Note: the PDK is modified. The flow below ran on IHP SG13G2 with a modified .lib file, in which the cells' delays, pin capacitances and power were randomly rescaled. The results are therefore not those of the original IHP SG13G2. The other PDK files (.lef, .gds, wire RC) are unchanged.

<file path="src/rtl/vga_timing.sv">
// Raster timing generator: free-running h/v counters, per-pixel strobes for the
// image source, and sync/data-enable outputs delayed to match its BRAM read latency.
module vga_timing #(
  parameter int unsigned H_ACTIVE   = 640,
  parameter int unsigned H_FRONT    = 16,
  parameter int unsigned H_SYNC     = 96,
  parameter int unsigned H_BACK     = 48,
  parameter int unsigned V_ACTIVE   = 480,
  parameter int unsigned V_FRONT    = 10,
  parameter int unsigned V_SYNC     = 2,
  parameter int unsigned V_BACK     = 33,
  parameter bit          SYNC_POL   = 1'b0,
  parameter int unsigned PIPE_DELAY = 1
) (
  input  logic       clk,
  input  logic       rst,
  output logic [9:0] o_hcount,
  output logic [9:0] o_vcount,
  output logic       o_enable,
  output logic       o_newline,
  output logic       o_newframe,
  output logic       o_hsync,
  output logic       o_vsync,
  output logic       o_de
);

  localparam int unsigned CW      = 10;
  localparam int unsigned XW      = CW + 1;
  localparam int unsigned H_TOTAL = H_ACTIVE + H_FRONT + H_SYNC + H_BACK;
  localparam int unsigned V_TOTAL = V_ACTIVE + V_FRONT + V_SYNC + V_BACK;

  localparam logic [CW-1:0] H_LAST = CW'(H_TOTAL - 1);
  localparam logic [CW-1:0] V_LAST = CW'(V_TOTAL - 1);

  // Window bounds carry one extra bit so an end bound of 1024 does not wrap.
  localparam logic [XW-1:0] H_ACT      = XW'(H_ACTIVE);
  localparam logic [XW-1:0] V_ACT      = XW'(V_ACTIVE);
  localparam logic [XW-1:0] HS_START   = XW'(H_ACTIVE + H_FRONT);
  localparam logic [XW-1:0] HS_END     = XW'(H_ACTIVE + H_FRONT + H_SYNC);
  localparam logic [XW-1:0] VS_START   = XW'(V_ACTIVE + V_FRONT);
  localparam logic [XW-1:0] VS_END     = XW'(V_ACTIVE + V_FRONT + V_SYNC);
  localparam logic          SYNC_IDLE  = ~SYNC_POL;

  logic [CW-1:0] hcount;
  logic [CW-1:0] vcount;
  logic          newline_q;
  logic          newframe_q;

  // Stage 0 holds the undelayed decode of the current position; stage k is k cycles old.
  logic hs_pipe [0:PIPE_DELAY];
  logic vs_pipe [0:PIPE_DELAY];
  logic en_pipe [0:PIPE_DELAY];

  logic [CW-1:0] h_nxt;
  logic [CW-1:0] v_nxt;
  logic [XW-1:0] h_nxt_x;
  logic [XW-1:0] v_nxt_x;
  logic          en_nxt;
  logic          nl_nxt;
  logic          nf_nxt;
  logic          hs_nxt;
  logic          vs_nxt;

  // Next position and its decodes, so every output register describes the position it holds.
  always_comb begin
    h_nxt = hcount + CW'(1);
    v_nxt = vcount;
    if (hcount == H_LAST) begin
      h_nxt = '0;
      v_nxt = (vcount == V_LAST) ? '0 : vcount + CW'(1);
    end
    h_nxt_x = {1'b0, h_nxt};
    v_nxt_x = {1'b0, v_nxt};
    en_nxt  = (h_nxt_x < H_ACT) && (v_nxt_x < V_ACT);
    nl_nxt  = (h_nxt == H_LAST);
    nf_nxt  = nl_nxt && (v_nxt == V_LAST);
    hs_nxt  = ((h_nxt_x >= HS_START) && (h_nxt_x < HS_END)) ? SYNC_POL : SYNC_IDLE;
    vs_nxt  = ((v_nxt_x >= VS_START) && (v_nxt_x < VS_END)) ? SYNC_POL : SYNC_IDLE;
  end

  // Counters, strobes and the sync/enable delay line.
  always_ff @(posedge clk) begin
    if (rst) begin
      hcount     <= H_LAST;
      vcount     <= V_LAST;
      newline_q  <= 1'b0;
      newframe_q <= 1'b0;
      for (int unsigned k = 0; k <= PIPE_DELAY; k++) begin
        hs_pipe[k] <= SYNC_IDLE;
        vs_pipe[k] <= SYNC_IDLE;
        en_pipe[k] <= 1'b0;
      end
    end else begin
      hcount     <= h_nxt;
      vcount     <= v_nxt;
      newline_q  <= nl_nxt;
      newframe_q <= nf_nxt;
      hs_pipe[0] <= hs_nxt;
      vs_pipe[0] <= vs_nxt;
      en_pipe[0] <= en_nxt;
      for (int unsigned k = 1; k <= PIPE_DELAY; k++) begin
        hs_pipe[k] <= hs_pipe[k-1];
        vs_pipe[k] <= vs_pipe[k-1];
        en_pipe[k] <= en_pipe[k-1];
      end
    end
  end

  assign o_hcount   = hcount;
  assign o_vcount   = vcount;
  assign o_enable   = en_pipe[0];
  assign o_newline  = newline_q;
  assign o_newframe = newframe_q;
  assign o_hsync    = hs_pipe[PIPE_DELAY];
  assign o_vsync    = vs_pipe[PIPE_DELAY];
  assign o_de       = en_pipe[PIPE_DELAY];

endmodule

</file>
<file path="config.mk">
export PLATFORM = ihp-sg13g2
export DESIGN_NAME = vga_timing
export DESIGN_NICKNAME = d
export VERILOG_FILES = /design/src/rtl/vga_timing.sv
export SDC_FILE = /design/constraint.sdc
export NUM_CORES = 1
export LEC_CHECK = 0
export BUFFER_PORTS_ARGS = -buffer_cell sg13g2_buf_2
export CELL_PAD_IN_SITES_DETAIL_PLACEMENT = 0
export CELL_PAD_IN_SITES_GLOBAL_PLACEMENT = 2
export CORE_MARGIN = 30
export CORE_UTILIZATION = 33
export CTS_BUF_LIST = sg13g2_buf_16
export DETAILED_ROUTE_END_ITERATION = 16
export HOLD_SLACK_MARGIN = 0.02
export LIB_FILES = /design/modified/sg13g2_stdcell_typ_1p20V_25C.lib
export PLACE_DENSITY_LB_ADDON = 0.1
export SLEW_MARGIN = 20
export SYNTH_ARGS = -nofsm -noshare
export SYNTH_HDL_FRONTEND = slang
export SYNTH_SLANG_ARGS = --single-unit
</file>
<file path="constraint.sdc">
create_clock -name clk -period 1.15 [get_ports clk]
set_input_delay 0.345 -clock clk [delete_from_list [all_inputs] [get_ports clk]]
set_output_delay 0.345 -clock clk [all_outputs]
set_load 0.05 [all_outputs]
</file>
<file path="ihp-sg13g2_excerpts/config.mk">
# From ihp-sg13g2/config.mk (excerpt)
# The design's config.mk overrides what is set with ?=.
export DONT_USE_CELLS += \
sg13g2_lgcp_1 \
sg13g2_sighold \
sg13g2_slgcp_1 \
sg13g2_dfrbp_2
export MIN_ROUTING_LAYER    ?= Metal2
export MAX_ROUTING_LAYER    ?= Metal5
</file>
<file path="ihp-sg13g2_excerpts/tech.lef">
# From ihp-sg13g2/lef/sg13g2_tech.lef (excerpt)
LAYER Metal1
  TYPE ROUTING ;
  DIRECTION HORIZONTAL ;
  PITCH 0.42 ;
  WIDTH 0.16 ;
END Metal1
LAYER Metal2
  TYPE ROUTING ;
  DIRECTION VERTICAL ;
  PITCH 0.48 ;
  WIDTH 0.20 ;
END Metal2
LAYER Metal3
  TYPE ROUTING ;
  DIRECTION HORIZONTAL ;
  PITCH 0.42 ;
  WIDTH 0.20 ;
END Metal3
LAYER Metal4
  TYPE ROUTING ;
  DIRECTION VERTICAL ;
  PITCH 0.48 ;
  WIDTH 0.20 ;
END Metal4
LAYER Metal5
  TYPE ROUTING ;
  DIRECTION HORIZONTAL ;
  PITCH 0.42 ;
  WIDTH 0.20 ;
END Metal5
# From ihp-sg13g2/lef/sg13g2_stdcell.lef (excerpt)
SITE CoreSite
  CLASS CORE ;
  SIZE 0.48 BY 3.78 ;
END CoreSite
</file>
<file path="ihp-sg13g2_excerpts/setRC.tcl">
# From ihp-sg13g2/setRC.tcl (excerpt)
# kohm/um and pF/um, for estimates until the routed wires are extracted.
set_layer_rc -layer Metal2 -resistance 2.53519E-03 -capacitance 1.69121E-04
set_layer_rc -layer Metal3 -resistance 1.54329E-03 -capacitance 1.82832E-04
set_layer_rc -layer Metal4 -resistance 6.31424E-04 -capacitance 1.66454E-04
set_layer_rc -layer Metal5 -resistance 6.84051E-04 -capacitance 8.57431E-05
set_wire_rc -signal -resistance 2.07259E-03 -capacitance 1.73072E-04
set_wire_rc -clock -resistance 2.48603E-03 -capacitance 1.44812E-04
</file>
<file path="ihp-sg13g2_excerpts/modified/cells.lib">
/* modified .lib (not the original values) */
/* An excerpt, not the whole library; the values are the modified ones that the flow read. Cells:
   for some kinds of gate, the type with the most instances after synthesis (run 1). It also covers
   part of the worst setup path after synthesis (run 1). Some of that path's arcs have their delay
   table, with only the index points near the path's slews and loads. Further tables are examples,
   with their first few index points only. Everything else is left out. */
/* /design/modified/sg13g2_stdcell_typ_1p20V_25C.lib (modified) */
library (sg13g2_stdcell_typ_1p20V_25C) {
  delay_model : table_lookup;
  capacitive_load_unit (1,pf);
  leakage_power_unit : "1pW";
  time_unit : "1ns";
  voltage_unit : "1V";
  nom_voltage : 1.2;
  power_lut_template (POWER_7x7ds1) {
    variable_1 : input_transition_time;
    variable_2 : total_output_net_capacitance;
  }
  lu_table_template (TIMING_DELAY_7x7ds1) {
    variable_1 : input_net_transition;
    variable_2 : total_output_net_capacitance;
  }
  power_lut_template (passive_POWER_7x1ds1) {
    variable_1 : input_transition_time;
  }
  cell (sg13g2_a21oi_1) {
    area : 9.072;
    cell_leakage_power : 198.045;
    pin (Y) {
      direction : "output";
      function : "!((A1*A2)+B1)";
      timing () {
        related_pin : "A1";
        timing_sense : negative_unate;
        timing_type : combinational;
        cell_rise (TIMING_DELAY_7x7ds1) {
          index_1 ("0.0186, 0.0966, 0.174");
          index_2 ("0.001, 0.0234, 0.039");
          values ( \
            "0.0520703, 0.19836, 0.298297", \
            "0.0806391, 0.23439, 0.334797", \
            "0.0962776, 0.264682, 0.366367" \
          );
        }
      }
    }
    pin (A1) {
      direction : "input";
      capacitance : 0.00241114;
      rise_capacitance : 0.00238874;
      fall_capacitance : 0.00243354;
    }
    pin (A2) {
      direction : "input";
      capacitance : 0.00243959;
      rise_capacitance : 0.00247666;
      fall_capacitance : 0.00240253;
    }
    pin (B1) {
      direction : "input";
      capacitance : 0.00230263;
      rise_capacitance : 0.00235904;
      fall_capacitance : 0.00224623;
    }
  }
  cell (sg13g2_and4_1) {
    area : 14.5152;
    cell_leakage_power : 230.902;
    pin (X) {
      direction : "output";
      function : "(A*B*C*D)";
      timing () {
        related_pin : "C";
        timing_sense : positive_unate;
        timing_type : combinational;
        cell_rise (TIMING_DELAY_7x7ds1) {
          index_1 ("0.174, 0.3294");
          index_2 ("0.001, 0.0234, 0.039");
          values ( \
            "0.196695, 0.286426, 0.334722", \
            "0.232703, 0.325781, 0.374451" \
          );
        }
      }
      timing () {
        related_pin : "D";
        timing_sense : positive_unate;
        timing_type : combinational;
        cell_rise (TIMING_DELAY_7x7ds1) {
          index_1 ("0.0186, 0.0966");
          index_2 ("0.001, 0.0234, 0.039");
          values ( \
            "0.148049, 0.235866, 0.284125", \
            "0.177676, 0.265899, 0.314023" \
          );
        }
      }
    }
    pin (A) {
      direction : "input";
      capacitance : 0.00165884;
      rise_capacitance : 0.00164948;
      fall_capacitance : 0.0016682;
    }
    pin (B) {
      direction : "input";
      capacitance : 0.00174705;
      rise_capacitance : 0.00177118;
      fall_capacitance : 0.00172292;
    }
    pin (C) {
      direction : "input";
      capacitance : 0.00174383;
      rise_capacitance : 0.00177448;
      fall_capacitance : 0.00171319;
    }
    pin (D) {
      direction : "input";
      capacitance : 0.0017494;
      rise_capacitance : 0.00178666;
      fall_capacitance : 0.00171214;
    }
  }
  cell (sg13g2_buf_1) {
    area : 7.2576;
    cell_leakage_power : 208.499;
    pin (X) {
      direction : "output";
      function : "A";
      timing () {
        related_pin : "A";
        timing_sense : positive_unate;
        timing_type : combinational;
        cell_rise (TIMING_DELAY_7x7ds1) {
          index_1 ("0.0186, 0.0966, 0.174");
          index_2 ("0.001, 0.0234");
          values ( \
            "0.0387667, 0.0899457", \
            "0.06472, 0.116398", \
            "0.0809546, 0.133208" \
          );
        }
      }
    }
    pin (A) {
      direction : "input";
      capacitance : 0.00183335;
      rise_capacitance : 0.00185711;
      fall_capacitance : 0.00180958;
    }
  }
  cell (sg13g2_dfrbpq_1) {
    area : 48.9888;
    cell_leakage_power : 479.885;
    pin (Q) {
      direction : "output";
      function : "IQ";
      timing () {
        related_pin : "CLK";
        timing_sense : non_unate;
        timing_type : rising_edge;
        cell_rise (TIMING_DELAY_7x7ds1) {
          index_1 ("0.0186, 0.0966");
          index_2 ("0.039, 0.0648");
          values ( \
            "0.286062, 0.363681", \
            "0.327385, 0.404618" \
          );
        }
      }
    }
    pin (CLK) {
      direction : "input";
      capacitance : 0.00193878;
      rise_capacitance : 0.00207854;
      fall_capacitance : 0.00177571;
      internal_power () {
        rise_power (passive_POWER_7x1ds1) {
          index_1 ("0.0186, 0.0966");
          values ( \
            "0.010384, 0.0100209" \
          );
        }
      }
    }
    pin (D) {
      direction : "input";
      capacitance : 0.000993734;
      rise_capacitance : 0.000986671;
      fall_capacitance : 0.0010008;
    }
    pin (RESET_B) {
      direction : "input";
      capacitance : 0.00356066;
      rise_capacitance : 0.00356761;
      fall_capacitance : 0.00355487;
    }
    ff (IQ,IQN) {
      clear : "RESET_B'";
      clocked_on : "CLK";
      next_state : "D";
    }
  }
  cell (sg13g2_inv_1) {
    area : 5.4432;
    cell_leakage_power : 61.7431;
    pin (Y) {
      direction : "output";
      function : "!(A)";
      timing () {
        related_pin : "A";
        timing_sense : negative_unate;
        timing_type : combinational;
        cell_rise (TIMING_DELAY_7x7ds1) {
          index_1 ("0.0186, 0.0966, 0.174");
          index_2 ("0.001, 0.0234, 0.039");
          values ( \
            "0.0201534, 0.083199, 0.125574", \
            "0.0390367, 0.124831, 0.168895", \
            "0.0484701, 0.157809, 0.207012" \
          );
        }
      }
    }
    pin (A) {
      direction : "input";
      capacitance : 0.0028101;
      rise_capacitance : 0.00286082;
      fall_capacitance : 0.0027594;
    }
  }
  cell (sg13g2_nand3_1) {
    area : 9.072;
    cell_leakage_power : 172.626;
    pin (Y) {
      direction : "output";
      function : "!(A*B*C)";
      timing () {
        related_pin : "B";
        timing_sense : negative_unate;
        timing_type : combinational;
        cell_fall (TIMING_DELAY_7x7ds1) {
          index_1 ("0.0186, 0.0966");
          index_2 ("0.001, 0.0234");
          values ( \
            "0.0479833, 0.169779", \
            "0.0713708, 0.200759" \
          );
        }
      }
      internal_power () {
        related_pin : "C";
        rise_power (POWER_7x7ds1) {
          index_1 ("0.0186, 0.0966, 0.174");
          index_2 ("0.001, 0.0234, 0.039");
          values ( \
            "0.00291046, 0.00292521, 0.00287619", \
            "0.00264773, 0.00279318, 0.002786", \
            "0.00272184, 0.00272338, 0.00276271" \
          );
        }
      }
    }
    pin (A) {
      direction : "input";
      capacitance : 0.00207343;
      rise_capacitance : 0.00209933;
      fall_capacitance : 0.00204754;
    }
    pin (B) {
      direction : "input";
      capacitance : 0.00216683;
      rise_capacitance : 0.00224274;
      fall_capacitance : 0.00209093;
    }
    pin (C) {
      direction : "input";
      capacitance : 0.002145;
      rise_capacitance : 0.00223218;
      fall_capacitance : 0.00205782;
    }
  }
  cell (sg13g2_nor2_1) {
    area : 7.2576;
    cell_leakage_power : 87.8989;
    pin (Y) {
      direction : "output";
      function : "!(A+B)";
      internal_power () {
        related_pin : "B";
        rise_power (POWER_7x7ds1) {
          index_1 ("0.0186, 0.0966, 0.174");
          index_2 ("0.001, 0.0234");
          values ( \
            "0.0015888, 0.00188597", \
            "0.00152947, 0.00170581", \
            "0.00163907, 0.00169008" \
          );
        }
      }
    }
    pin (A) {
      direction : "input";
      capacitance : 0.00212848;
      rise_capacitance : 0.00210853;
      fall_capacitance : 0.00214843;
    }
    pin (B) {
      direction : "input";
      capacitance : 0.00204334;
      rise_capacitance : 0.00209494;
      fall_capacitance : 0.00199174;
    }
  }
  cell (sg13g2_nor4_2) {
    area : 21.7728;
    pin (Y) {
      direction : "output";
      function : "!(A+B+C+D)";
      timing () {
        related_pin : "B";
        timing_sense : negative_unate;
        timing_type : combinational;
        cell_rise (TIMING_DELAY_7x7ds1) {
          index_1 ("0.0186, 0.0966");
          index_2 ("0.001, 0.0468, 0.078");
          values ( \
            "0.0883137, 0.316403, 0.46955", \
            "0.109371, 0.338564, 0.492017" \
          );
        }
      }
    }
    pin (A) {
      direction : "input";
      capacitance : 0.00403122;
      rise_capacitance : 0.00398464;
      fall_capacitance : 0.00407778;
    }
    pin (B) {
      direction : "input";
      capacitance : 0.00400201;
      rise_capacitance : 0.00398987;
      fall_capacitance : 0.00401415;
    }
    pin (C) {
      direction : "input";
      capacitance : 0.00397044;
      rise_capacitance : 0.0039901;
      fall_capacitance : 0.00395078;
    }
    pin (D) {
      direction : "input";
      capacitance : 0.00387378;
      rise_capacitance : 0.00400308;
      fall_capacitance : 0.00374448;
    }
  }
  cell (sg13g2_o21ai_1) {
    area : 9.072;
    cell_leakage_power : 146.902;
    pin (Y) {
      direction : "output";
      function : "!((A1+A2)*B1)";
      timing () {
        related_pin : "A1";
        timing_sense : negative_unate;
        timing_type : combinational;
        cell_rise (TIMING_DELAY_7x7ds1) {
          index_1 ("0.0186, 0.0966");
          index_2 ("0.001, 0.0234, 0.039");
          values ( \
            "0.0481259, 0.161011, 0.238308", \
            "0.0686508, 0.184343, 0.261844" \
          );
        }
      }
    }
    pin (A1) {
      direction : "input";
      capacitance : 0.00289953;
      rise_capacitance : 0.00297919;
      fall_capacitance : 0.00281987;
    }
    pin (A2) {
      direction : "input";
      capacitance : 0.00287292;
      rise_capacitance : 0.00303368;
      fall_capacitance : 0.00271215;
    }
    pin (B1) {
      direction : "input";
      capacitance : 0.00276028;
      rise_capacitance : 0.00283767;
      fall_capacitance : 0.00268289;
    }
  }
  cell (sg13g2_or2_1) {
    area : 9.072;
    cell_leakage_power : 126.385;
    pin (X) {
      direction : "output";
      function : "(A+B)";
    }
    pin (A) {
      direction : "input";
      capacitance : 0.00241938;
      rise_capacitance : 0.00241011;
      fall_capacitance : 0.00242863;
    }
    pin (B) {
      direction : "input";
      capacitance : 0.00225118;
      rise_capacitance : 0.00230198;
      fall_capacitance : 0.00220036;
    }
  }
  cell (sg13g2_or4_1) {
    area : 14.5152;
    pin (X) {
      direction : "output";
      function : "(A+B+C+D)";
      timing () {
        related_pin : "B";
        timing_sense : positive_unate;
        timing_type : combinational;
        cell_fall (TIMING_DELAY_7x7ds1) {
          index_1 ("0.0186, 0.0966");
          index_2 ("0.001, 0.0234");
          values ( \
            "0.170445, 0.252163", \
            "0.19538, 0.277245" \
          );
        }
      }
    }
    pin (A) {
      direction : "input";
      capacitance : 0.00253609;
      rise_capacitance : 0.002549;
      fall_capacitance : 0.00252319;
    }
    pin (B) {
      direction : "input";
      capacitance : 0.00244721;
      rise_capacitance : 0.00248161;
      fall_capacitance : 0.00241282;
    }
    pin (C) {
      direction : "input";
      capacitance : 0.0024151;
      rise_capacitance : 0.00246506;
      fall_capacitance : 0.00236515;
    }
    pin (D) {
      direction : "input";
      capacitance : 0.00233464;
      rise_capacitance : 0.00243684;
      fall_capacitance : 0.00223245;
    }
  }
  cell (sg13g2_tiehi) {
    area : 7.2576;
    cell_leakage_power : 82.4539;
    pin (L_HI) {
      direction : "output";
      function : "1";
    }
  }
  cell (sg13g2_xor2_1) {
    area : 14.5152;
    cell_leakage_power : 236.566;
    pin (X) {
      direction : "output";
      function : "(A^B)";
      timing () {
        related_pin : "A";
        timing_sense : non_unate;
        timing_type : combinational;
        cell_rise (TIMING_DELAY_7x7ds1) {
          index_1 ("0.0186, 0.0966");
          index_2 ("0.001, 0.0234, 0.039");
          values ( \
            "0.0710587, 0.230707, 0.34005", \
            "0.105681, 0.270758, 0.380457" \
          );
        }
      }
    }
    pin (A) {
      direction : "input";
      capacitance : 0.00505584;
      rise_capacitance : 0.00511601;
      fall_capacitance : 0.00499565;
    }
    pin (B) {
      direction : "input";
      capacitance : 0.00451934;
      rise_capacitance : 0.00459076;
      fall_capacitance : 0.00444792;
    }
  }
}
</file>
Results with the modified .lib:
# --- Cells and area after synthesis (run 1), for the excerpt's cell types ---
synth_cells_by_type:
  columns: ["lib_cell", "count", "area_um2"]
  rows:
  - ["dfrbpq_1", 28, 1371.7]
  - ["nor2_1", 19, 137.9]
  - ["nand3_1", 14, 127.0]
  - ["xor2_1", 8, 116.1]
  - ["inv_1", 8, 43.5]
  - ["a21oi_1", 7, 63.5]
  - ["or2_1", 7, 63.5]
  - ["and4_1", 5, 72.6]
  - ["o21ai_1", 5, 45.4]
  - ["buf_1", 2, 14.5]
  - ["nor4_2", 1, 21.8]
  - ["or4_1", 1, 14.5]
  - ["tiehi", 1, 7.3]
  - ["other types (13)", 43, 420.9]
  - ["all cells", 149, 2520.2]

# --- Cell delays on the worst setup path before layout (run 1) ---
# No wires, ideal clock.
synth_launch:
  path_type: "reg-to-reg"
  launch_clock_arrival_ns: 0.0000
synth_arcs:
  columns: ["lib_cell", "arc", "edge_in_out", "input_transition_ns", "output_load_pF", "cell_delay_ns"]
  rows:
  - ["dfrbpq_1", "CLK to Q", "rise to rise", 0.0000, 0.0614, 0.3436]
  - ["and4_1", "C to X", "rise to rise", 0.2757, 0.0098, 0.2562]
  - ["nand3_1", "B to Y", "rise to fall", 0.0745, 0.0127, 0.1310]
  - ["and2_1", "B to X", "fall to fall", 0.1470, 0.0024, 0.1233]
  - ["or4_1", "B to X", "fall to fall", 0.0247, 0.0061, 0.1909]
  - ["nor4_2", "B to Y", "fall to rise", 0.0488, 0.0028, 0.1053]
  - ["and4_1", "D to X", "rise to rise", 0.0795, 0.0010, 0.1711]
synth_capture:
  t_arrival_ns: 1.3215
  required_ns: 1.0204
  slack_ns: -0.3011

Results with the modified .lib:
==> metrics.md, run 1 <==
| Metric | Value |
|---|---|
| Final period util | `102%` |
| Clock sink total | `28` |
| Total power | `2570 uW` |
| Antenna cell count | `0` |
| Vias in the first global route | `1,432` |
| Reg-to-Reg End | `o_newframe` |
| Filler cells | `480` |
| Max-fanout violation count | `0` |
| H-tree Lvls | `2` |
| Library cells used by synthesis | `26` |
| GRT Overall Usage | `3.70%` |
| Syn Area/Cell | `16.9 um2` |
| Slew @ Worst Pin | `0.130 ns` |
| Via/cell ratio | `5.02` |
| Routability cong. | `0.503` |
| DRT Pass-1 Iters | `4` |
| DRC errors left | `0` |
| Port bufs | `27` |
| Launch point of the worst reg-to-reg path | `o_hcount[0]` |
| Dominant cell type by area after synthesis | `dfrbpq_1` |
| CTS tree | `done` |
| Worst min path class | `reg2reg` |
| Maxcap violations | `0` |
| Worst vdd ir | `7.11 mV` |
| Slew Limit Fails | `0` |
| Final hold violation count | `0` |
| Top Layer Used | `Metal4` |
| Most frequent cell after synthesis | `dfrbpq_1` |
| Worst setup margin | `-0.0201 ns` |
| Metal4 wire len | `176 um` |
| P per Cell Area | `713 nW/um2` |
| Die area | `21,700 um2` |
| Hold endpoint | `en_pipe[0][1]` |
| Crit path time final | `1.17 ns` |
| Hold path startpoint | `en_pipe[0][0]` |
| Area of the multi-input gates | `1120 um2` |
| Inserted Clock Buffers | `5` |
| Initial DRC count | `89` |
| WL final | `5650 um` |
| Worst r2r path cells | `6` |
| Die H | `147 um` |
| Die Wd | `147 um` |
| Clock Path Buffers | `2` |
| FF/Latch Area | `1400 um2` |
| Clock root buffer | `buf_16` |
| YS warnings | `1` |
| Worst Hold Path Cells | `1` |
| P&R area growth vs syn | `43.0%` |
| Post-synth top cells | `dfrbpq_1, nor2_1, nand3_1` |
| Crit. End Element | `flop` |
| Fmax | `855 MHz` |
| Synth Flop Type | `dfrbpq_1` |
| Share of the synthesized area in the top cell type | `54.4%` |
| P_leak | `0.371 uW` |
| # hold bufs at CTS | `0` |
| Routed wl Metal3 | `2420 um` |
| Leading post-synthesis cells by cell area | `dfrbpq_1, nor2_1, nand3_1` |
| Syn Inst Count | `149` |
| Initial core utilization | `33.4%` |
| Metal2 wire length | `3060 um` |
| Antenna viol nets, final | `0` |
| TAP cells | `0` |
| Finish-stage setup viols | `1` |
| Worst skew pair latency | `0.10 ns` |
| Flops & latches, synth | `28` |
| Worst path required time | `1.12 ns` |
| Mapped Area | `2520 um2` |
| Grt ovf | `0` |
| Crit path kind | `reg2reg` |
| Io pins | `28` |
| Startpoint Class | `flop` |
| Antenna violations before repair | `0` |
| Row count | `23` |
| R2R Setup Slk | `-0.02 ns` |
| Worst EP arrival | `1.14 ns` |
| Failing checks | `setup timing` |
| Drt wl/cell | `22.1 um` |
| Final Util | `47.7%` |
| Clock transition at the registers of the reported paths | `0.02 ns` |
| Vias | `1,285` |
| DP Wirelength | `4610 um` |
| Largest net degree at the start of global routing | `9` |
| Core area | `7550 um2` |
| Clk_skew | `0.000880 ns` |
| Register area share after synthesis | `54.4%` |
| Final nets | `257` |
| Relative slew slack | `94.8%` |
| Status | `complete, but fails checks` |
| Share of layout cells above drive strength 1 | `23.0%` |
| RSZ-0062 raised after global routing | `yes` |
| Critical path fanouts, max | `3` |
| First-pass GRT wire length | `8990 um` |
## cells in the final DEF (no fill, tap or decap), types with 6 or more instances in the layout
| cell type | n |
|---|---|
| a21oi_1 | 6 |
| nand2_1 | 9 |
| buf_1 | 45 |
| buf_2 | 29 |
| nand3_1 | 14 |
| xor2_1 | 8 |
| nor2_1 | 18 |
| dfrbpq_2 | 18 |
| or2_1 | 7 |
| inv_1 | 11 |
| dfrbpq_1 | 10 |
| tiehi | 28 |
## per-stage QoR
stage | cells | worst slack, ns | TNS (ns) | cell area [um2] | hold slack (ns)
after floorplan | 176 | -0.109 | -0.124 | 2760 | 0.279
after global routing | 256 | -0.106 | -0.207 | 3600 | 0.275
final | 256 | -0.0201 | -0.0201 | 3600 | 0.266
after CTS | 255 | -0.0623 | -0.0623 | 3580 | 0.272
after global placement | 242 | -0.0486 | -0.122 | 3290 | 0.261
after detailed placement | 242 | -0.0597 | -0.160 | 3290 | 0.265
## sequential cells by signal, indices dropped and copies added, names as in the netlist
name / cells
o_newframe: 1
en_pipe: 2
o_vcount: 10
o_newline: 1
hs_pipe: 2
o_hcount: 10
vs_pipe: 2
## layer usage
metal   vias to the layer above  track usage [%]
Metal1                      723                -
Metal4                        0           0.0837
Metal3                       23             5.84
Metal2                      539             9.27
Metal5                        -                0
## power by group
group | switching [uW] | internal, uW | total [uW]
Combinational | 353 | 190 | 543
Clock | 231 | 462 | 693
Sequential | 24.4 | 1310 | 1330
## what timing repair did
action / CTS / global route
gates resized for setup: 3 / 2
endpoints found under the setup margin: 5 / 9
pin swaps: 6 / 8
setup buffers: 5 / 1
gates cloned: 0 / 0
## worst max-delay path by stage
stage                  endpoint  slack (ns)  depth (start not counted)         from
detailed placement   o_newframe       -0.06                          6  o_hcount[2]
floorplan            o_newframe       -0.11                          6  o_hcount[0]
finish               o_newframe       -0.02                          6  o_hcount[0]
global route         o_newframe       -0.11                          6  o_hcount[0]
CTS                  o_newframe       -0.06                          6  o_hcount[1]
global placement    o_vcount[2]       -0.05                          6  o_vcount[4]
## cell families (layout without fill, tap and decap cells)
family                    Yosys count  after routing  synth area share (%)
and+or+nand+nor                    83             83                  30.4
DFF                                28             28                  54.4
AOI/OAI and AO/OA                  17             17                  6.84
xor gates and xnor gates           10             10                  5.76
buffers and inverters              10             90                  2.30
other                               1             28                 0.288
## worst max-delay path, cell delays in order (launching register included)
cell	delay [ns]
dfrbpq_2	0.19
and4_1	0.19
nand3_1	0.09
and2_1	0.09
or4_1	0.17
nor4_2	0.13
and4_1	0.17
## area by class of cell
type	count	share of cell area, %
Sequential cell	28	39.0
Multi-Input combinational cell	110	31.1
Timing Repair Buffer	74	16.4
Clock buffer	5	6.29
Tie cell	28	5.64
Inverter	8	1.21
Clock inverter	3	0.453
Power figures use the tool's default switching activity.
==> run 2, diff against run 1 <==
--- a/config.mk
+++ b/config.mk
@@ -9,7 +9,7 @@
 export CELL_PAD_IN_SITES_DETAIL_PLACEMENT = 0
 export CELL_PAD_IN_SITES_GLOBAL_PLACEMENT = 2
 export CORE_MARGIN = 30
-export CORE_UTILIZATION = 33
+export CORE_UTILIZATION = 36
 export CTS_BUF_LIST = sg13g2_buf_16
 export DETAILED_ROUTE_END_ITERATION = 16
 export HOLD_SLACK_MARGIN = 0.02
==> constraint.sdc (replaced) <==
create_clock -name clk -period 1.21 [get_ports clk]
set_input_delay 0.363 -clock clk [delete_from_list [all_inputs] [get_ports clk]]
set_output_delay 0.363 -clock clk [all_outputs]
set_load 0.05 [all_outputs]
Results with the modified .lib:
==> run 2 against run 1 <==
Against the previous run: the flow now finishes without violations; clock-buffer cell count stayed put; maximum frequency is 1.5% higher; cell count is 6.3% lower; sequential share of layout area is 1.1 points higher; register-to-register slack better by 0.08 ns; total power is 5.5% lower; routed wire length is 5.4% lower; worst setup slack better by 0.078 ns; worst hold slack better by 0.0068 ns; sequential cell count stayed put; non-clock buffer count is 16 lower; highest routed layer unchanged.
==> metrics.md, run 2 (same netlist as run 1, synthesis figures left out) <==
| Metric | Value |
|---|---|
| Startpoint Class | `flop` |
| Vias | `1,243 (-3.3%)` |
| Vias in the first global route | `1,320 (-7.8%)` |
| TAP cells | `0 (unchanged)` |
| Row count | `22 (-4.3%)` |
| RSZ-0062 raised after global routing | `yes` |
| H-tree Lvls | `2 (unchanged)` |
| Clock sink total | `28 (unchanged)` |
| P&R area growth vs syn | `38.2%` |
| Finish-stage setup viols | `0 (-1)` |
| WL final | `5350 um (-5.4%)` |
| Antenna cell count | `0 (unchanged)` |
| CTS tree | `done` |
| Slew @ Worst Pin | `0.151 ns (+0.0207 ns)` |
| Antenna violations before repair | `0 (unchanged)` |
| Crit path kind | `reg2reg` |
| Io pins | `28 (unchanged)` |
| Final period util | `95.2% (-6.5 points)` |
| Share of layout cells above drive strength 1 | `23.3% (+0.29 points)` |
| Final hold violation count | `0 (unchanged)` |
| P per Cell Area | `696 nW/um2 (-2.3%)` |
| Clock transition at the registers of the reported paths | `0.02 ns (about the same)` |
| Via/cell ratio | `5.18 (+3.2%)` |
| Port bufs | `27 (unchanged)` |
| Clk_skew | `0.00143 ns (+0.000554 ns)` |
| Post-route cell area | `3480 um2 (-3.3%)` |
| Clock Path Buffers | `2 (unchanged)` |
| Fmax | `868 MHz (+1.5%)` |
| Die H | `144 um (-2.5%)` |
| Die area | `20,600 um2 (-5.0%)` |
| Final TNS setup | `0 ns (+0.0201 ns)` |
| GRT Overall Usage | `3.66% (-0.041 points)` |
| Worst path required time | `1.18 ns (+0.06 ns)` |
| Maxcap violations | `0 (unchanged)` |
| Relative slew slack | `94.0% (-0.82 points)` |
| Clock root buffer | `buf_16` |
| Core area | `6910 um2 (-8.6%)` |
| Crit. End Element | `flop` |
| Max-fanout violation count | `0 (unchanged)` |
| FF/Latch Area | `1400 um2 (-0.52%)` |
| Worst vdd ir | `9.19 mV (+29%)` |
| Drt wl/cell | `22.3 um (+0.87%)` |
| DRC errors left | `0 (unchanged)` |
| Most frequent cells in the layout | `buf_2, buf_1, tiehi` |
| Final nets | `241 (-6.2%)` |
| # hold bufs at CTS | `0 (unchanged)` |
| Worst EP arrival | `1.12 ns (-0.02 ns)` |
| Worst min path class | `reg2reg` |
| Initial core utilization | `36.5% (+3.1 points)` |
| Worst skew pair latency | `0.10 ns (about the same)` |
| Status | `complete, no violations` |
| Largest net degree at the start of global routing | `9 (unchanged)` |
| Filler cells | `423 (-12%)` |
| Critical path fanouts, max | `5 (+2)` |
| Die Wd | `144 um (-2.5%)` |
| DRT Pass-1 Iters | `4 (unchanged)` |
| Grt ovf | `0 (unchanged)` |
| P_leak | `0.325 uW (-12%)` |
| Placed instance area | `3190 um2 (-3.3%)` |
| Initial DRC count | `67 (-25%)` |
| Slew Limit Fails | `0 (unchanged)` |
| DP Wirelength | `4350 um (-5.5%)` |
| Antenna viol nets, final | `0 (unchanged)` |
| Area of the multi-input gates | `1120 um2 (+0.32%)` |
| Crit path time final | `1.15 ns (-0.0178 ns)` |
| Inserted Clock Buffers | `5 (unchanged)` |
| First-pass GRT wire length | `8380 um (-6.7%)` |
| Routability cong. | `0.499 (-0.76%)` |
==> run 2: changes by cell type in the layout (fill, tap and decap cells not counted), sizes merged <==
cell  previous run  this run
buf             79        63
==> run 2: per-layer routing <==
layer / GRT usage [%] / wire, um / up-vias
Metal3: 5.78 / 2340 / 16
Metal4: 0 / 54 / 0
Metal2: 9.25 / 2950 / 536
Metal1: - / - / 691
Metal5: 0 / 0 / -
==> run 2: critical path: stages (launching register included) <==
cell and delay [ns]:
dfrbpq_2 0.21, and4_1 0.20, nand3_1 0.10, and2_1 0.09, or4_1 0.16, nor4_2 0.11
and4_1 0.16
==> run 2: per-stage QoR <==
| stage | utilization [%] | std cells | hold WS [ns] | total power (uW) | worst slack, ns |
|---|---|---|---|---|---|
| 2_1_floorplan | - | 176 | 0.279 | 1590 | -0.0494 |
| 3_3_place_gp | 46.1 | 230 | 0.263 | 1760 | 0.0260 |
| 3_5_place_dp | 46.1 | 230 | 0.272 | 1750 | 0.0222 |
| 4_1_cts | 49.7 | 238 | 0.279 | 2440 | 0.0211 |
| 5_1_grt | 50.4 | 240 | 0.291 | 2530 | -0.00584 |
| 6_report | 50.4 | 240 | 0.273 | 2430 | 0.0577 |
==> run 2: cell type report <==
type | count | area share, %
flip-flops and latches | 28 | 40.1
multi-input cells | 110 | 32.2
repair buffers | 58 | 13.6
clock buffers | 5 | 6.51
tie cells | 28 | 5.83
inverters | 8 | 1.25
clock inverters | 3 | 0.469
==> run 2: power by group <==
| part | switching [uW] | internal (uW) | total [uW] |
|---|---|---|---|
| logic | 319 | 169 | 488 |
| registers | 28.3 | 1240 | 1270 |
| clock network | 230 | 440 | 670 |
| total | 577 | 1850 | 2430 |
==> run 2: worst paths after layout <==
check                              startpoint            end  slack, ns  cells past startpoint
worst min register to register  en_pipe[0][0]  en_pipe[0][1]       0.27                      1
worst max register to register    o_hcount[2]     o_newframe       0.06                      6
worst max-delay path              o_hcount[2]     o_newframe       0.06                      6
worst min-delay path            en_pipe[0][0]  en_pipe[0][1]       0.27                      1
==> run 2: repair_timing <==
item / CTS / global route
setup buffers: 0 / 2
resized for setup: 0 / 7
setup endpoints to repair: 0 / 6
==> run 3, diff against run 2 <==
--- a/config.mk
+++ b/config.mk
@@ -6,7 +6,8 @@
 export NUM_CORES = 1
 export LEC_CHECK = 0
 export BUFFER_PORTS_ARGS = -buffer_cell sg13g2_buf_2
-export CELL_PAD_IN_SITES_DETAIL_PLACEMENT = 0
+export CAP_MARGIN = 0
+export CELL_PAD_IN_SITES_DETAIL_PLACEMENT = 2
 export CELL_PAD_IN_SITES_GLOBAL_PLACEMENT = 2
 export CORE_MARGIN = 30
 export CORE_UTILIZATION = 36
Results with the modified .lib:
==> run 3 against run 2 <==
Against the previous run: the flow now finishes with violations (setup timing); critical path depth up 2; sequential power about the same; maximum frequency down 6.3%; via count up 5.7%; total power up 2.0%; worst hold slack better by 0.013 ns; sequential share of layout area down 0.78 points; largest cell class unchanged.
==> metrics.md, run 3 (same netlist as run 1, synthesis figures left out) <==
| Metric | Value |
|---|---|
| Critical path fanouts, max | `6 (+1)` |
| Cell-internal power | `1860 uW (+0.34%)` |
| Total power | `2470 uW (+2.0%)` |
| Commonest non-fill, non-tap cell in the layout | `buf_1` |
| Drt wl/cell | `27.3 um (+23%)` |
| WL final | `6720 um (+26%)` |
| CTS tree | `done` |
| Filler cells | `459 (+8.5%)` |
| Final TNS setup | `-0.0237 ns (-0.0237 ns)` |
| Seq pwr share | `51.2% (-1.1 points)` |
| Final hold violation count | `0 (unchanged)` |
| Final period util | `102% (+6.4 points)` |
| Clk_skew | `0.00301 ns (+0.00158 ns)` |
| Finish-stage setup viols | `2 (+2)` |
| Worst setup margin | `-0.0198 ns (-0.0775 ns)` |
| Fmax | `813 MHz (-6.3%)` |
| Via/cell ratio | `5.34 (+3.1%)` |
| Relative slew slack | `92.7% (-1.3 points)` |
| Io pins | `28 (unchanged)` |
| DP Wirelength | `5030 um (+16%)` |
| Status | `complete, but fails checks` |
| Grt ovf | `0 (unchanged)` |
| Clock root buffer | `buf_16` |
| RSZ-0062 raised after global routing | `yes` |
| Max-fanout violation count | `0 (unchanged)` |
| Clock transition at the registers of the reported paths | `0.02 ns (about the same)` |
| Die area | `20,600 um2 (unchanged)` |
| Core area | `6910 um2 (unchanged)` |
| Crit path kind | `reg2reg` |
| Worst EP arrival | `1.20 ns (+0.08 ns)` |
| Worst skew pair latency | `0.10 ns (about the same)` |
| Failing checks | `setup timing` |
| P per Cell Area | `696 nW/um2 (about the same)` |
| Row count | `22 (unchanged)` |
| Clock share of power | `26.8% (-0.8 points)` |
| Clock Path Buffers | `2 (unchanged)` |
| DRT Pass-1 Iters | `4 (unchanged)` |
| H-tree Lvls | `2 (unchanged)` |
| Antenna cell count | `0 (unchanged)` |
| Slew @ Worst Pin | `0.182 ns (+0.0317 ns)` |
| Vias | `1,314 (+5.7%)` |
| Antenna violations before repair | `0 (unchanged)` |
| Maxcap violations | `0 (unchanged)` |
| Final nets | `248 (+2.9%)` |
| Initial DRC count | `72 (+7.5%)` |
| GRT Overall Usage | `4.28% (+0.62 points)` |
| Most frequent cells in the layout | `buf_1, buf_2, tiehi` |
| Die H | `144 um (unchanged)` |
| Worst min path class | `reg2reg` |
| Crit path time final | `1.23 ns (+0.0775 ns)` |
| P&R area growth vs syn | `41.0%` |
| Startpoint Class | `flop` |
| Switching Fraction | `25.0% (+1.2 points)` |
| Worst path required time | `1.18 ns (about the same)` |
| Inserted Clock Buffers | `5 (unchanged)` |
| Slew Limit Fails | `0 (unchanged)` |
| Port bufs | `27 (unchanged)` |
| Vias in the first global route | `1,448 (+9.7%)` |
| Share of layout cells above drive strength 1 | `25.2% (+1.9 points)` |
| P_leak | `0.313 uW (-3.6%)` |
| First-pass GRT wire length | `9660 um (+15%)` |
| TAP cells | `0 (unchanged)` |
| Clock sink total | `28 (unchanged)` |
| Hold slack final | `0.286 ns (+0.0129 ns)` |
| Antenna viol nets, final | `0 (unchanged)` |
| DRC errors left | `0 (unchanged)` |
| Part of the power in combinational logic | `22.0% (+1.9 points)` |
| Largest net degree at the start of global routing | `9 (unchanged)` |
| Worst vdd ir | `4.80 mV (-48%)` |
| Die Wd | `144 um (unchanged)` |
| Switching pwr | `618 uW (+7.1%)` |
| Initial core utilization | `36.5% (unchanged)` |
| Crit. End Element | `flop` |
| Routability cong. | `0.499 (unchanged)` |
## run 3: area by class of cell
class                           count  area (um2)  share of cell area, %
Inverter                            8        43.5                   1.23
Timing Repair Buffer               65         526                   14.8
Tie cell                           28         203                   5.72
Multi-Input combinational cell    110        1140                   32.2
Clock buffer                        5         227                   6.38
Sequential cell                    28        1400                   39.3
Clock inverter                      2        10.9                  0.306
## run 3: path summary, 6_finish.rpt
path | slack, ns | from | endpoint | cells after the start
worst min-delay path | 0.29 | en_pipe[0][0] | en_pipe[0][1] | 1
worst max register to register | -0.02 | o_vcount[4] | o_newframe | 8
worst min register to register | 0.29 | en_pipe[0][0] | en_pipe[0][1] | 1
worst max-delay path | -0.02 | o_vcount[4] | o_newframe | 8
## run 3: layer usage
metal   routed length, um  up-vias  part of all wire (%)  global-route usage, %
Metal1                  -      705                     -                      -
Metal2               4060      599                    60                   11.5
Metal5                  0        -                     0                      0
Metal3               2570       10                    38                   6.25
Metal4                 92        0                   1.4                      0
## run 3: power groups by stage
stage	clock, uW	sequential (uW)	combinational, uW
after CTS	674	1270	497
final	662	1270	544
after detailed placement	0	1280	489
after floorplan	0	1410	183
after global placement	0	1270	482
after global routing	700	1270	592
## run 3: what timing repair did
action | 4_1_cts | 5_1_grt
setup buffers | 0 | 9
resized for setup | 1 | 12
pin swaps | 1 | 11
setup endpoints to repair | 2 | 8
hold buffers | 0 | 0
## run 3: through the flow
stage	area [um2]	cells	util [%]	setup slack (ns)
floorplan	2740	176	-	-0.0494
global placement	3190	230	46.1	0.0260
detailed placement	3190	230	46.1	0.0105
CTS	3430	237	49.7	0.00517
global route	3550	246	51.4	-0.0881
finish	3550	246	51.4	-0.0198
## run 3: worst max-delay path: stages, from the launching register on
cell      delay (ns)
dfrbpq_2        0.22
nor4_2          0.12
and2_1          0.13
nand4_1         0.18
buf_1           0.10
buf_1           0.06
a21oi_1         0.11
o21ai_1         0.08
and4_1          0.10
